`src/rtl/video_timing_gen.sv`:
```
// Raster timing generator: free-running x/y counters, sync/blanking decode and
// a delay line that keeps hsync/vsync/de aligned with the registered colour.
module video_timing_gen #(
  parameter int H_ACTIVE   = 1024,
  parameter int H_FP       = 24,
  parameter int H_SYNC     = 136,
  parameter int H_BP       = 160,
  parameter int V_ACTIVE   = 768,
  parameter int V_FP       = 3,
  parameter int V_SYNC     = 6,
  parameter int V_BP       = 29,
  parameter int SYNC_POL   = 0,
  parameter int PIPE_DELAY = 1
) (
  input  logic        clk,
  input  logic        rst,
  input  logic        pix_en,
  input  logic [7:0]  r_in,
  input  logic [7:0]  g_in,
  input  logic [7:0]  b_in,
  output logic [10:0] x,
  output logic [9:0]  y,
  output logic        frame_start,
  output logic        hsync,
  output logic        vsync,
  output logic        de,
  output logic [7:0]  r,
  output logic [7:0]  g,
  output logic [7:0]  b
);

  localparam int H_TOTAL = H_ACTIVE + H_FP + H_SYNC + H_BP;
  localparam int V_TOTAL = V_ACTIVE + V_FP + V_SYNC + V_BP;

  // One extra bit so H_TOTAL=2048 / V_TOTAL=1024 boundaries compare cleanly.
  localparam logic [11:0] H_LAST = 12'(H_TOTAL - 1);
  localparam logic [11:0] H_ACT  = 12'(H_ACTIVE);
  localparam logic [11:0] HS_BEG = 12'(H_ACTIVE + H_FP);
  localparam logic [11:0] HS_END = 12'(H_ACTIVE + H_FP + H_SYNC);
  localparam logic [10:0] V_LAST = 11'(V_TOTAL - 1);
  localparam logic [10:0] V_ACT  = 11'(V_ACTIVE);
  localparam logic [10:0] VS_BEG = 11'(V_ACTIVE + V_FP);
  localparam logic [10:0] VS_END = 11'(V_ACTIVE + V_FP + V_SYNC);

  localparam logic SYNC_ON  = (SYNC_POL != 0);
  localparam logic SYNC_OFF = !SYNC_ON;

  logic [10:0] x_reg, x_next;
  logic [9:0]  y_reg, y_next;
  logic [11:0] x_ext;
  logic [10:0] y_ext;

  assign x_ext = {1'b0, x_reg};
  assign y_ext = {1'b0, y_reg};

  always_comb begin
    x_next = x_reg;
    y_next = y_reg;
    if (pix_en) begin
      if (x_ext == H_LAST) begin
        x_next = '0;
        if (y_ext == V_LAST) begin
          y_next = '0;
        end else begin
          y_next = y_reg + 10'd1;
        end
      end else begin
        x_next = x_reg + 11'd1;
      end
    end
  end

  always_ff @(posedge clk or negedge rst) begin
    if (!rst) begin
      x_reg <= '0;
      y_reg <= '0;
    end else begin
      x_reg <= x_next;
      y_reg <= y_next;
    end
  end

  assign frame_start = pix_en && (x_reg == 11'd0) && (y_reg == 10'd0);

  logic de_raw, hs_raw, vs_raw;

  assign de_raw = (x_ext < H_ACT) && (y_ext < V_ACT);
  assign hs_raw = ((x_ext >= HS_BEG) && (x_ext < HS_END)) ? SYNC_ON : SYNC_OFF;
  assign vs_raw = ((y_ext >= VS_BEG) && (y_ext < VS_END)) ? SYNC_ON : SYNC_OFF;

  // Stage 0 captures the raw decode; stage PIPE_DELAY-1 drives the outputs.
  logic de_pipe [PIPE_DELAY];
  logic hs_pipe [PIPE_DELAY];
  logic vs_pipe [PIPE_DELAY];

  for (genvar gi = 0; gi < PIPE_DELAY; gi++) begin : g_stage
    logic de_src, hs_src, vs_src;

    if (gi == 0) begin : g_head
      assign de_src = de_raw;
      assign hs_src = hs_raw;
      assign vs_src = vs_raw;
    end else begin : g_tail
      assign de_src = de_pipe[gi-1];
      assign hs_src = hs_pipe[gi-1];
      assign vs_src = vs_pipe[gi-1];
    end

    always_ff @(posedge clk or negedge rst) begin
      if (!rst) begin
        de_pipe[gi] <= 1'b0;
        hs_pipe[gi] <= SYNC_OFF;
        vs_pipe[gi] <= SYNC_OFF;
      end else if (pix_en) begin
        de_pipe[gi] <= de_src;
        hs_pipe[gi] <= hs_src;
        vs_pipe[gi] <= vs_src;
      end
    end
  end

  // de of the pixel whose colour is on r_in/g_in/b_in right now; it lands in
  // the last stage on the same edge the colour is registered.
  logic de_pre;

  if (PIPE_DELAY == 1) begin : g_pre_raw
    assign de_pre = de_raw;
  end else begin : g_pre_pipe
    assign de_pre = de_pipe[PIPE_DELAY-2];
  end

  logic [7:0] rgb_in  [3];
  logic [7:0] rgb_reg [3];

  assign rgb_in[0] = r_in;
  assign rgb_in[1] = g_in;
  assign rgb_in[2] = b_in;

  for (genvar gi = 0; gi < 3; gi++) begin : g_colour
    always_ff @(posedge clk or negedge rst) begin
      if (!rst) begin
        rgb_reg[gi] <= '0;
      end else if (pix_en) begin
        rgb_reg[gi] <= de_pre ? rgb_in[gi] : 8'h00;
      end
    end
  end

  assign x     = x_reg;
  assign y     = y_reg;
  assign hsync = hs_pipe[PIPE_DELAY-1];
  assign vsync = vs_pipe[PIPE_DELAY-1];
  assign de    = de_pipe[PIPE_DELAY-1];
  assign r     = rgb_reg[0];
  assign g     = rgb_reg[1];
  assign b     = rgb_reg[2];

endmodule
```
`config.mk`:
```
export PLATFORM = asap7
export DESIGN_NAME = video_timing_gen
export DESIGN_NICKNAME = d
export VERILOG_FILES = /design/src/rtl/video_timing_gen.sv
export SDC_FILE = /design/constraint.sdc
export NUM_CORES = 1
export LEC_CHECK = 0
export BUFFER_PORTS_ARGS = -buffer_cell BUFx2_ASAP7_75t_R
export CORE_ASPECT_RATIO = 2
export CORE_MARGIN = 1
export CORE_UTILIZATION = 45
export CORNER = BC
export DETAILED_ROUTE_END_ITERATION = 10
export PLACE_DENSITY = 0.79
export SYNTH_ARGS = -nofsm -noshare
export SYNTH_HDL_FRONTEND = slang
export SYNTH_SLANG_ARGS = --single-unit
```
`constraint.sdc`:
```
# times in ps, capacitances in fF
create_clock -name clk -period 287 [get_ports clk]
set_clock_uncertainty 15 [all_clocks]
set_input_delay 57.4 -clock clk [delete_from_list [all_inputs] [get_ports clk]]
set_output_delay 57.4 -clock clk [all_outputs]
set_load 2 [all_outputs]
```
======== Word-level counts from Yosys, hierarchy flattened ========
Index checks and enable logic that the tools add are counted.
storage, ports and cells
  input bits .............................. 27
  word-level logic and storage cells ...... 33
  output and inout port bits .............. 49
  bits in registers ....................... 48
cells by class
  magnitude comparators ................... 6
  reductions and logical operators ........ 8
  add/sub/neg operators ................... 2
  equality and inequality tests ........... 2
  multiplexer cells ....................... 7
operator list
  cell                                                             count
  8-bit 2-to-1 mux                                                 3
  11-bit < comparator, second input constant                       2
  10-bit < comparator, second input constant                       2
  11-bit by 1-bit adder with 11-bit output, second input constant  1
  11-bit equality test, second input constant                      1
  11-bit greater-or-equal comparator, second input constant        1
  11-bit zero test                                                 1
  11-bit 2-to-1 mux                                                1
  10-bit by 1-bit adder with 10-bit output, second input constant  1
  10-bit equality test, second input constant                      1
  10-bit greater-or-equal comparator, second input constant        1
  10-bit zero test                                                 1
  10-bit 2-to-1 mux                                                1
  1-bit logical AND                                                5
  1-bit 2-to-1 mux                                                 2
  2-bit AND reduction                                              1

======== Longest topological paths before layout ========
Gate-level depths: netlist (run 1).
  depth after elaboration ................. 3
  depth in mapped cells ................... 6
  gate-level depth less buffers ........... 5

======== Least setup slack after synthesis (run 1) ========
OpenSTA, ideal clock, no wires.
  path type ............................... flip-flop to output port
  from .................................... register x_reg[3] (netlist: x[3])
  to ...................................... output frame_start
  buffers on the path ..................... 0
  cell stages (with the launch flop) ...... 5
  data required time ...................... 214.6 ps
  data arrival time ....................... 157.5 ps
  setup slack ............................. 57.1 ps
  cell sequence ........................... DFFASRHQNx1 -> AND4x1 -> AND4x1 -> AND5x1 -> AND5x1
between the ends
  cells in the longest elaborated chain, start to end .. 3
ends and longest elaborated chain
  item                            RTL line  source
  start: declaration              48        logic [10:0] x_reg, x_next;
  start signal: assignment        78        x_reg <= x_next;
  11-bit zero test                83        assign frame_start = pix_en && (x_reg == 11'd0) && (y_reg == 10'd0);
  1-bit logical AND (2 in a row)  83
  end: declaration                23        output logic frame_start,
Every way passes these cells.

======== Worst setup path after layout (run 1) ========
  from .................................... register x_reg[1] (netlist: x[1])
  to ...................................... output frame_start
The elaborated chain is that of the path after synthesis.

==> out/summary.txt, run 1 <==
status = finished with violations
failing checks = setup timing
ANT nets after route = 0
simple-gate share of the synthesized area = 14.0%
CTS clk-pin slew, worst paths = 21 ps
Worst R2R Path Depth = 5
Area Growth Syn to Fin = 33.0%
Worst Setup EP = frame_start
Via density = 5.83
Wirelength per Cell = 1.70 um
Final Hold Viols = 0
max_slew headroom = 61.9%
ratio of cells with drive above 1 in the final layout = 33.2%
Row Count = 44
final cell count without fillers = 422
Leak = 17.9 nW
Worst VDD drop = 3.88 mV
Tightest Hold Check Type = primary input to flop
reg-to-reg slack, setup = 49 ps
hold buffers post-CTS = 0
Cell Pwr Density = 16000 nW/um^2
Mapped Cells = 207
Compound-Gate Fraction of Synth Area = 14.5%
drc violations = 0
DR vias = 2462
Commonest cells post-synth = 48 x DFFASRHQNx1, 48 x INVx1, 24 x AO22x1
critical path arrival = 218 ps
fin crit share = 101%
Critical Path Sink Type = output port
Mapped Area = 32.7 um^2
XOR/XNOR Fraction of Synth Area = 6.47%
Synth cell types = 27
drt initial violations = 26
Synth Flop Type = DFFASRHQNx1
CTS buffer count = 5
WL final = 718 um
Die Width = 8.03 um
total core area = 71.2 um^2
worst skew pair latency = 44 ps
startpoint class of the critical path = flop
root buffer cell = BUFx4
crit-path max FO = 4
HPWL Detailed = 570 um
CP Launch Point = x[1]$_DFFE_PN0P_
GPL Wtd Cong = 0.551
CP Class = flop to output port
global-route wire length before repair = 1170 um
fillers = 394
adder-cell share of the synthesized area = 0%
Cells after DPL = 411
number of global-route vias before repair = 2386
Tot Pwr = 0.694 mW
FF-to-FF Start = y[1]$_DFFE_PN0P_
dominant cell type by area after synthesis = DFFASRHQNx1
share of the synthesized area in the top cell type = 55.7%
Chip Height = 14.1 um
Tot GR Track Use = 8.21%
synthesized flop and latch total = 48
r2r endpoint = y[9]$_DFFE_PN0P_
FMAX = 3450 MHz
final-report max-slew violation count = 0
syn avg cell area = 0.158 um^2
ANT cells = 0
largest net degree at the start of global routing = 37
DRT Pass-1 Iters = 4
I/O pin total = 76
final setup violation count = 1
CTS tree = built
setup ws final = -2.97 ps
main combinational cell family by area after synthesis = compound AO/OA/AOI/OAI gates
unrepaired setup endpoints after global routing = true
Yosys warnings = 1
measured slew at the worst slew-check pin = 122 ps
worst endpoint required time = 215 ps
FFs w/ async S/R, synth = 100%
port bufs = 75
Initial Utilization = 45.9%
grt ovf = 0
area of the die = 113 um^2
Sink Count = 48
Seq/Total Area, Yosys = 55.7%
CTS Buffer Depth = 2
Max-cap violations = 0
shortest period the worst path allows = 290 ps
top post-synthesis cells by area = DFFASRHQNx1 56%, AO22x1 9.6%, INVx1 6.4%
H-tree levels = 2
utilization after layout = 61.1%
number of flip-flops in the largest register = 11
Nets = 360
==> layout make-up <==
type	count	area [um^2]	share of cell area [%]
timing repair buffer	81	6.01	13.8
tap	88	2.57	5.90
sequential	48	18.2	41.9
tie	48	2.10	4.83
clock buffer	6	0.685	1.58
clock inverter	2	0.175	0.402
multi-input combinational	98	11.5	26.4
inverter	51	2.29	5.26
==> kinds of logic (layout without fill, tap and decap cells) <==
family | count (synthesis) | count (layout)
AO/OA/AOI/OAI | 39 | 39
flip-flops | 48 | 48
XOR/XNOR | 13 | 13
other | 1 | 48
AND/OR/NAND/NOR | 46 | 46
buffers and inverters | 60 | 140
==> metal layers <==
layer  wire [um]  vias up  global-route usage (%)
M1             -      900                       -
M2           240     1358                    15.8
M3           393      172                    18.8
M4            56       32                    2.30
M5            28        0                    2.93
M6             0        0                       0
M7             0        -                       0
==> worst max-delay path, stage by stage (launching register included) <==
cell and delay, ps:
DFFASRHQNx1 51, AND4x1 25, AND4x1 22, AND5x1 30, AND5x1 31, BUFx3 15
==> placed cells by master, fill, tap and decap left out, types with 4 or more instances in the layout <==
master	n
BUFx4	5
BUFx3	7
AND4x1	5
INVx1	48
OR3x1	9
TIEHIx1	48
OAI21x1	6
OR5x1	7
AO22x1	24
AND3x1	6
XNOR2x2	11
BUFx2	74
OR4x1	10
AO21x1	4
DFFASRHQNx1	48
==> report_power, final <==
part	switching (mW)	total, mW	internal (mW)
registers	0.0501	0.310	0.260
clock network	0.0830	0.145	0.0621
logic	0.118	0.238	0.121
==> how the worst min path moves through the flow <==
stage | startpoint | to | slack [ps] | cells past startpoint
after global routing | r_in[0] | r[0]$_DFFE_PN0P_ | 6 | 2
after floorplan | rst | hsync$_DFFE_PN1P_ | 17 | 0
after global placement | de$_DFFE_PN0P_ | de$_DFFE_PN0P_ | 33 | 2
after detailed placement | g[7]$_DFFE_PN0P_ | g[7]$_DFFE_PN0P_ | 33 | 2
final | r_in[0] | r[0]$_DFFE_PN0P_ | 9 | 2
after CTS | r_in[0] | r[0]$_DFFE_PN0P_ | 8 | 2
==> through the flow <==
| step | area [um^2] | TNS [ps] | hold WS, ps | worst slack, ps |
|---|---|---|---|---|
| finish | 43.5 | -2.97 | 8.68 | -2.97 |
| global route | 43.5 | -6.74 | 6.44 | -6.74 |
| CTS | 43.5 | -3.14 | 7.75 | -3.14 |
| detailed placement | 42.3 | 0 | 32.8 | 40.0 |
| global placement | 42.3 | 0 | 32.7 | 40.6 |
| floorplan | 34.7 | 0 | 16.6 | 57.1 |
==> what timing repair did <==
item,in CTS,in global routing
setup buffers,3,0
gates resized for setup,1,0
endpoints found under the setup margin,1,1
No activity file was read; power rests on OpenSTA's default activity.
==> run 2, diff against run 1 <==
- CTS_CLUSTER_SIZE: unset -> 40
- PLACE_DENSITY: 0.79 -> 0.81
- clock period: 287 -> 245 ps (I/O delays scaled with it)
==> run 2 against run 1 <==
Effect of this change: the flow still finishes with violations (setup timing); highest routed layer unchanged; critical path depth is the same; utilization increased by 2.0 points; critical endpoint unchanged; clock power is 14% higher; routed wire length up 5.2%.
==> out/summary.txt, run 2 (synthesis gave the netlist of run 1 again) <==
status = finished with violations
failing checks = setup timing
Hold Path Sink = r[3]$_DFFE_PN0P_
port bufs = 75
measured slew at the worst slew-check pin = 110 ps
utilization after layout = 63.1%
Nets = 378
Max-cap violations = 0
Worst R2R Path Depth = 5
ANT cells = 0
Chip Height = 14.1 um
Tightest Hold Check Type = primary input to flop
final cell count without fillers = 440
clock share of power = 19.8%
shortest period the worst path allows = 272 ps
global-route wire length before repair = 1210 um
CTS Buffer Depth = 2
max_slew headroom = 65.5%
reg-to-reg slack, setup = 18 ps
HPWL Detailed = 599 um
Tot Pwr = 0.838 mW
DRT Pass-1 Iters = 4
CTS tree = built
startpoint class of the critical path = flop
logic gate share of total power = 39.4%
number of flip-flops in the largest register = 11
Worst VDD drop = 4.26 mV
pre-CTS setup slack = 17.3 ps
final-report max-slew violation count = 0
Cells after DPL = 426
Row Count = 44
area of the die = 113 um^2
Initial Utilization = 45.9%
largest net degree at the start of global routing = 34
Final Hold Viols = 0
HP Start = r_in[3]
I/O pin total = 76
CP Class = flop to output port
most frequent cells in the layout = 82 x BUFx2, 48 x INVx1, 48 x DFFASRHQNx1, 48 x TIEHIx1, 24 x AO22x1
CTS clk-pin slew, worst paths = 19 ps
Flop pwr share = 40.8%
H-tree levels = 2
Cell Pwr Density = 18600 nW/um^2
crit-path max FO = 2
DP Area = 43.7 um^2
r2r endpoint = y[4]$_DFFE_PN0P_
worst hold path stage count = 2
Sink Count = 48
worst skew pair latency = 43 ps
root buffer cell = BUFx4
Leak = 19.2 nW
Finished Cell Area = 44.9 um^2
DR vias = 2529
commonest non-fill, non-tap cell in the layout = BUFx2
grt ovf = 0
Setup TNS = -27.4 ps
drc violations = 0
Wirelength per Cell = 1.72 um
Die Width = 8.03 um
Psw = 0.291 mW
final setup violation count = 1
worst endpoint required time = 181 ps
number of global-route vias before repair = 2459
total core area = 71.2 um^2
setup ws final = -27.4 ps
Critical Path Sink Type = output port
drt initial violations = 25
Tot GR Track Use = 8.46%
unrepaired setup endpoints after global routing = true
GPL Wtd Cong = 0.568
ANT nets after route = 0
FMAX = 3670 MHz
critical path arrival = 208 ps
FF-to-FF Start = x[6]$_DFFE_PN0P_
switch share = 34.8%
Area Growth Syn to Fin = 37.5%
hold slack final = 2.56 ps
Via density = 5.75
Pint = 0.546 mW
fin crit share = 111%
WL final = 755 um
ratio of cells with drive above 1 in the final layout = 36.6%
CTS buffer count = 5
run 2: metal layers:
layer | wire, um | vias to the layer above | global-route usage, % | part of all wire [%]
M7 | 0 | - | 0 | 0
M6 | 0 | 0 | 0 | 0
M5 | 29 | 0 | 2.86 | 3.8
M4 | 66 | 33 | 3.10 | 8.7
M3 | 420 | 179 | 19.9 | 56
M2 | 237 | 1380 | 15.0 | 31
M1 | - | 937 | - | -
run 2: final cells by class:
| type | count | area, um^2 |
|---|---|---|
| Fill cell | 394 | 26.3 |
| Clock buffer | 8 | 0.831 |
| Tap cell | 88 | 2.57 |
| Inverter | 51 | 2.29 |
| Sequential cell | 48 | 18.2 |
| Timing Repair Buffer | 99 | 7.49 |
| Multi-Input combinational cell | 98 | 11.5 |
| Tie cell | 48 | 2.10 |
run 2: power by group through the flow:
stage	logic [mW]	clock network [mW]	registers, mW
2_1_floorplan	0.180	0	0.365
3_3_place_gp	0.325	0	0.348
3_5_place_dp	0.327	0	0.348
4_1_cts	0.329	0.168	0.342
5_1_grt	0.343	0.176	0.345
6_report	0.330	0.166	0.342
run 2: what timing repair did:
item	CTS	global route
hold buffers	0	6
resized for setup	1	0
setup buffers	0	0
setup endpoints to repair	1	1
hold endpoints to repair	0	6
pin swaps	2	0
run 2: how the worst max path moves through the flow:
stage | startpoint | to | slack, ps
3_3_place_gp | x[3]$_DFFE_PN0P_ | frame_start | 18
3_5_place_dp | x[0]$_DFFE_PN0P_ | frame_start | 17
2_1_floorplan | x[3]$_DFFE_PN0P_ | frame_start | 23
5_1_grt | x[0]$_DFFE_PN0P_ | frame_start | -34
4_1_cts | x[0]$_DFFE_PN0P_ | frame_start | -27
6_report | x[10]$_DFFE_PN0P_ | frame_start | -27
run 2: critical path, stage by stage, from the launching register on:
cell         delay [ps]
DFFASRHQNx1          45
AND4x1               25
AND4x1               22
AND5x1               30
AND5x1               28
BUFx3                15
==> run 3, diff against run 2 <==
- ABC_AREA: unset -> 1
- PLACE_DENSITY: 0.81 -> 0.8
==> run 3 against run 2 <==
Effect of this change: the flow now finishes without violations; critical path depth stayed put; combinational power grew 37%; sequential power is 2% higher; critical path type unchanged; non-clock buffer count rose by 22; fmax grew 14%; design area rose by 15%; global-route usage decreased by 0.55 points; routed wire length up 4.4%; utilization increased by 0.53 points; first-iteration DRC count increased by 88%; power grew 16%; hold slack got worse by 0.63 ps.
==> out/summary.txt, run 3 <==
status = finished clean
critical path arrival = 176 ps
final-report max-slew violation count = 0
FFs w/ async S/R, synth = 100%
most common cell in the netlist = INVx1
adder-cell share of the synthesized area = 0%
Mapped Area = 37.8 um^2
ANT nets after route = 0
unrepaired setup endpoints after global routing = true
number of global-route vias before repair = 2833
max_slew headroom = 71.1%
Final Hold Viols = 0
grt ovf = 0
Tot GR Track Use = 7.91%
synthesized flop and latch total = 48
Setup TNS = 0 ps
Register Area = 18.2 um^2
Initial Utilization = 46.4%
area of the die = 127 um^2
startpoint class of the critical path = flop
Worst VDD drop = 4.85 mV
I/O pin total = 76
Cell Pwr Density = 18800 nW/um^2
Chip Height = 15.0 um
global-route wire length before repair = 1270 um
Seq/Total Area, Yosys = 48.1%
worst endpoint required time = 181 ps
Mapped Cells = 260
largest net degree at the start of global routing = 35
Commonest cells post-synth = 52 x INVx1, 48 x DFFASRHQNx1, 24 x AO22x1
Via density = 5.42
CP Class = flop to output port
Leak = 23.6 nW
WL final = 788 um
Synth cell types = 26
ANT cells = 0
Tightest Hold Check Type = primary input to flop
final setup violation count = 0
root buffer cell = BUFx4
final cell count without fillers = 519
setup ws final = 5.39 ps
Area Growth Syn to Fin = 37.1%
syn avg cell area = 0.146 um^2
HPWL Detailed = 593 um
worst skew pair latency = 44 ps
Worst Path Buf+Inv = 1
FMAX = 4170 MHz
crit-path cells = AND2x2 -> AND2x2 -> AND3x1 -> AND3x1 -> BUFx3
top post-synthesis cells by area = DFFASRHQNx1 48%, AO22x1 8.3%, OAI21x1 6.5%
shortest period the worst path allows = 240 ps
pre-CTS setup slack = 37.0 ps
Nets = 451
fillers = 464
XOR/XNOR Fraction of Synth Area = 4.24%
CTS tree = built
Critical Path Sink Type = output port
H-tree levels = 2
DP Area = 48.0 um^2
Crit path largest cell delay = 50 ps
drc violations = 0
GPL Wtd Cong = 0.540
CTS Buffer Depth = 2
measured slew at the worst slew-check pin = 92.6 ps
most frequent cells in the layout = 98 x BUFx2, 52 x INVx1, 48 x DFFASRHQNx1, 48 x TIEHIx1, 24 x AO22x1
simple-gate share of the synthesized area = 19.3%
DRT Pass-1 Iters = 3
drt initial violations = 47
CTS buffer count = 5
total core area = 81.5 um^2
DR vias = 2814
Row Count = 47
share of the synthesized area in the top cell type = 48.1%
area of the multi-input gates = 16.2 um^2
Compound-Gate Fraction of Synth Area = 19.4%
port bufs = 75
Yosys warnings = 1
ratio of cells with drive above 1 in the final layout = 38.6%
number of flip-flops in the largest register = 11
Synth Flop Type = DFFASRHQNx1
CTS clk-pin slew, worst paths = 20 ps
Die Width = 8.48 um
Max-cap violations = 0
fin crit share = 97.8%
crit-path max FO = 3
commonest non-fill, non-tap cell in the layout = BUFx2
hold slack final = 1.93 ps
Wirelength per Cell = 1.52 um
CP delay by family, top = simple AND/OR/NAND/NOR gates
dominant cell type by area after synthesis = DFFASRHQNx1
Finished Cell Area = 51.9 um^2
main combinational cell family by area after synthesis = compound AO/OA/AOI/OAI gates
Cells after DPL = 472
Sink Count = 48
Critical-path top delay cell = DFFASRHQNx1
-- run 3: worst paths after layout --
kind	to	slack, ps	depth (start not counted)	from
worst max register to register	y[5]$_DFFE_PN0P_	34	8	x[5]$_DFFE_PN0P_
worst min-delay path	r[1]$_DFFE_PN0P_	2	2	r_in[1]
worst min register to register	vsync$_DFFE_PN1P_	26	1	vsync$_DFFE_PN1P_
min in group asynchronous	y[6]$_DFFE_PN0P_	9	2	rst
worst max-delay path	frame_start	5	5	x[8]$_DFFE_PN0P_
max in group asynchronous	r[1]$_DFFE_PN0P_	145	3	rst
-- run 3: logic make-up (layout without fill, tap and decap cells) --
logic type	count (synthesis)	in the layout
and+or+nand+nor	73	73
DFF	48	48
other	1	48
xor gates and xnor gates	10	10
AOI/OAI and AO/OA	61	61
buffers and inverters	67	185
-- run 3: power by group --
group          total, mW  switching, mW  internal (mW)
logic              0.453          0.229          0.224
clock network      0.172         0.0986         0.0732
registers          0.350         0.0350          0.315
total              0.974          0.363          0.611
-- run 3: area by class of cell --
class                   instances  share of cell area, %
well taps                      94                   5.28
clock inverters                 2                  0.337
tie cells                      48                   4.05
inverters                      56                   4.89
flip-flops and latches         48                   35.1
repair buffers                121                   17.8
clock buffers                   6                   1.32
multi-input cells             144                   31.3
-- run 3: layer usage --
| layer | part of all wire [%] | up-vias | track usage, % | routed length (um) |
|---|---|---|---|---|
| M7 | 0 | - | 0 | 0 |
| M1 | - | 1102 | - | - |
| M4 | 8.2 | 42 | 2.44 | 65 |
| M6 | 0 | 0 | 0 | 0 |
| M5 | 5.3 | 0 | 3.26 | 42 |
| M2 | 30 | 1535 | 13.9 | 238 |
| M3 | 56 | 135 | 18.4 | 442 |
-- run 3: timing repair --
item | in CTS | in global routing
hold endpoints to repair | 16 | 8
hold buffers | 16 | 8
setup buffers | 8 | 7
setup endpoints to repair | 1 | 1
pin swaps | 0 | 0
gates resized for setup | 0 | 1
-- run 3: stage by stage --
step,power [mW],util (%)
floorplan,0.636,-
global placement,0.740,58.8
detailed placement,0.744,58.8
CTS,0.944,62.1
global route,1.01,63.6
finish,0.974,63.6
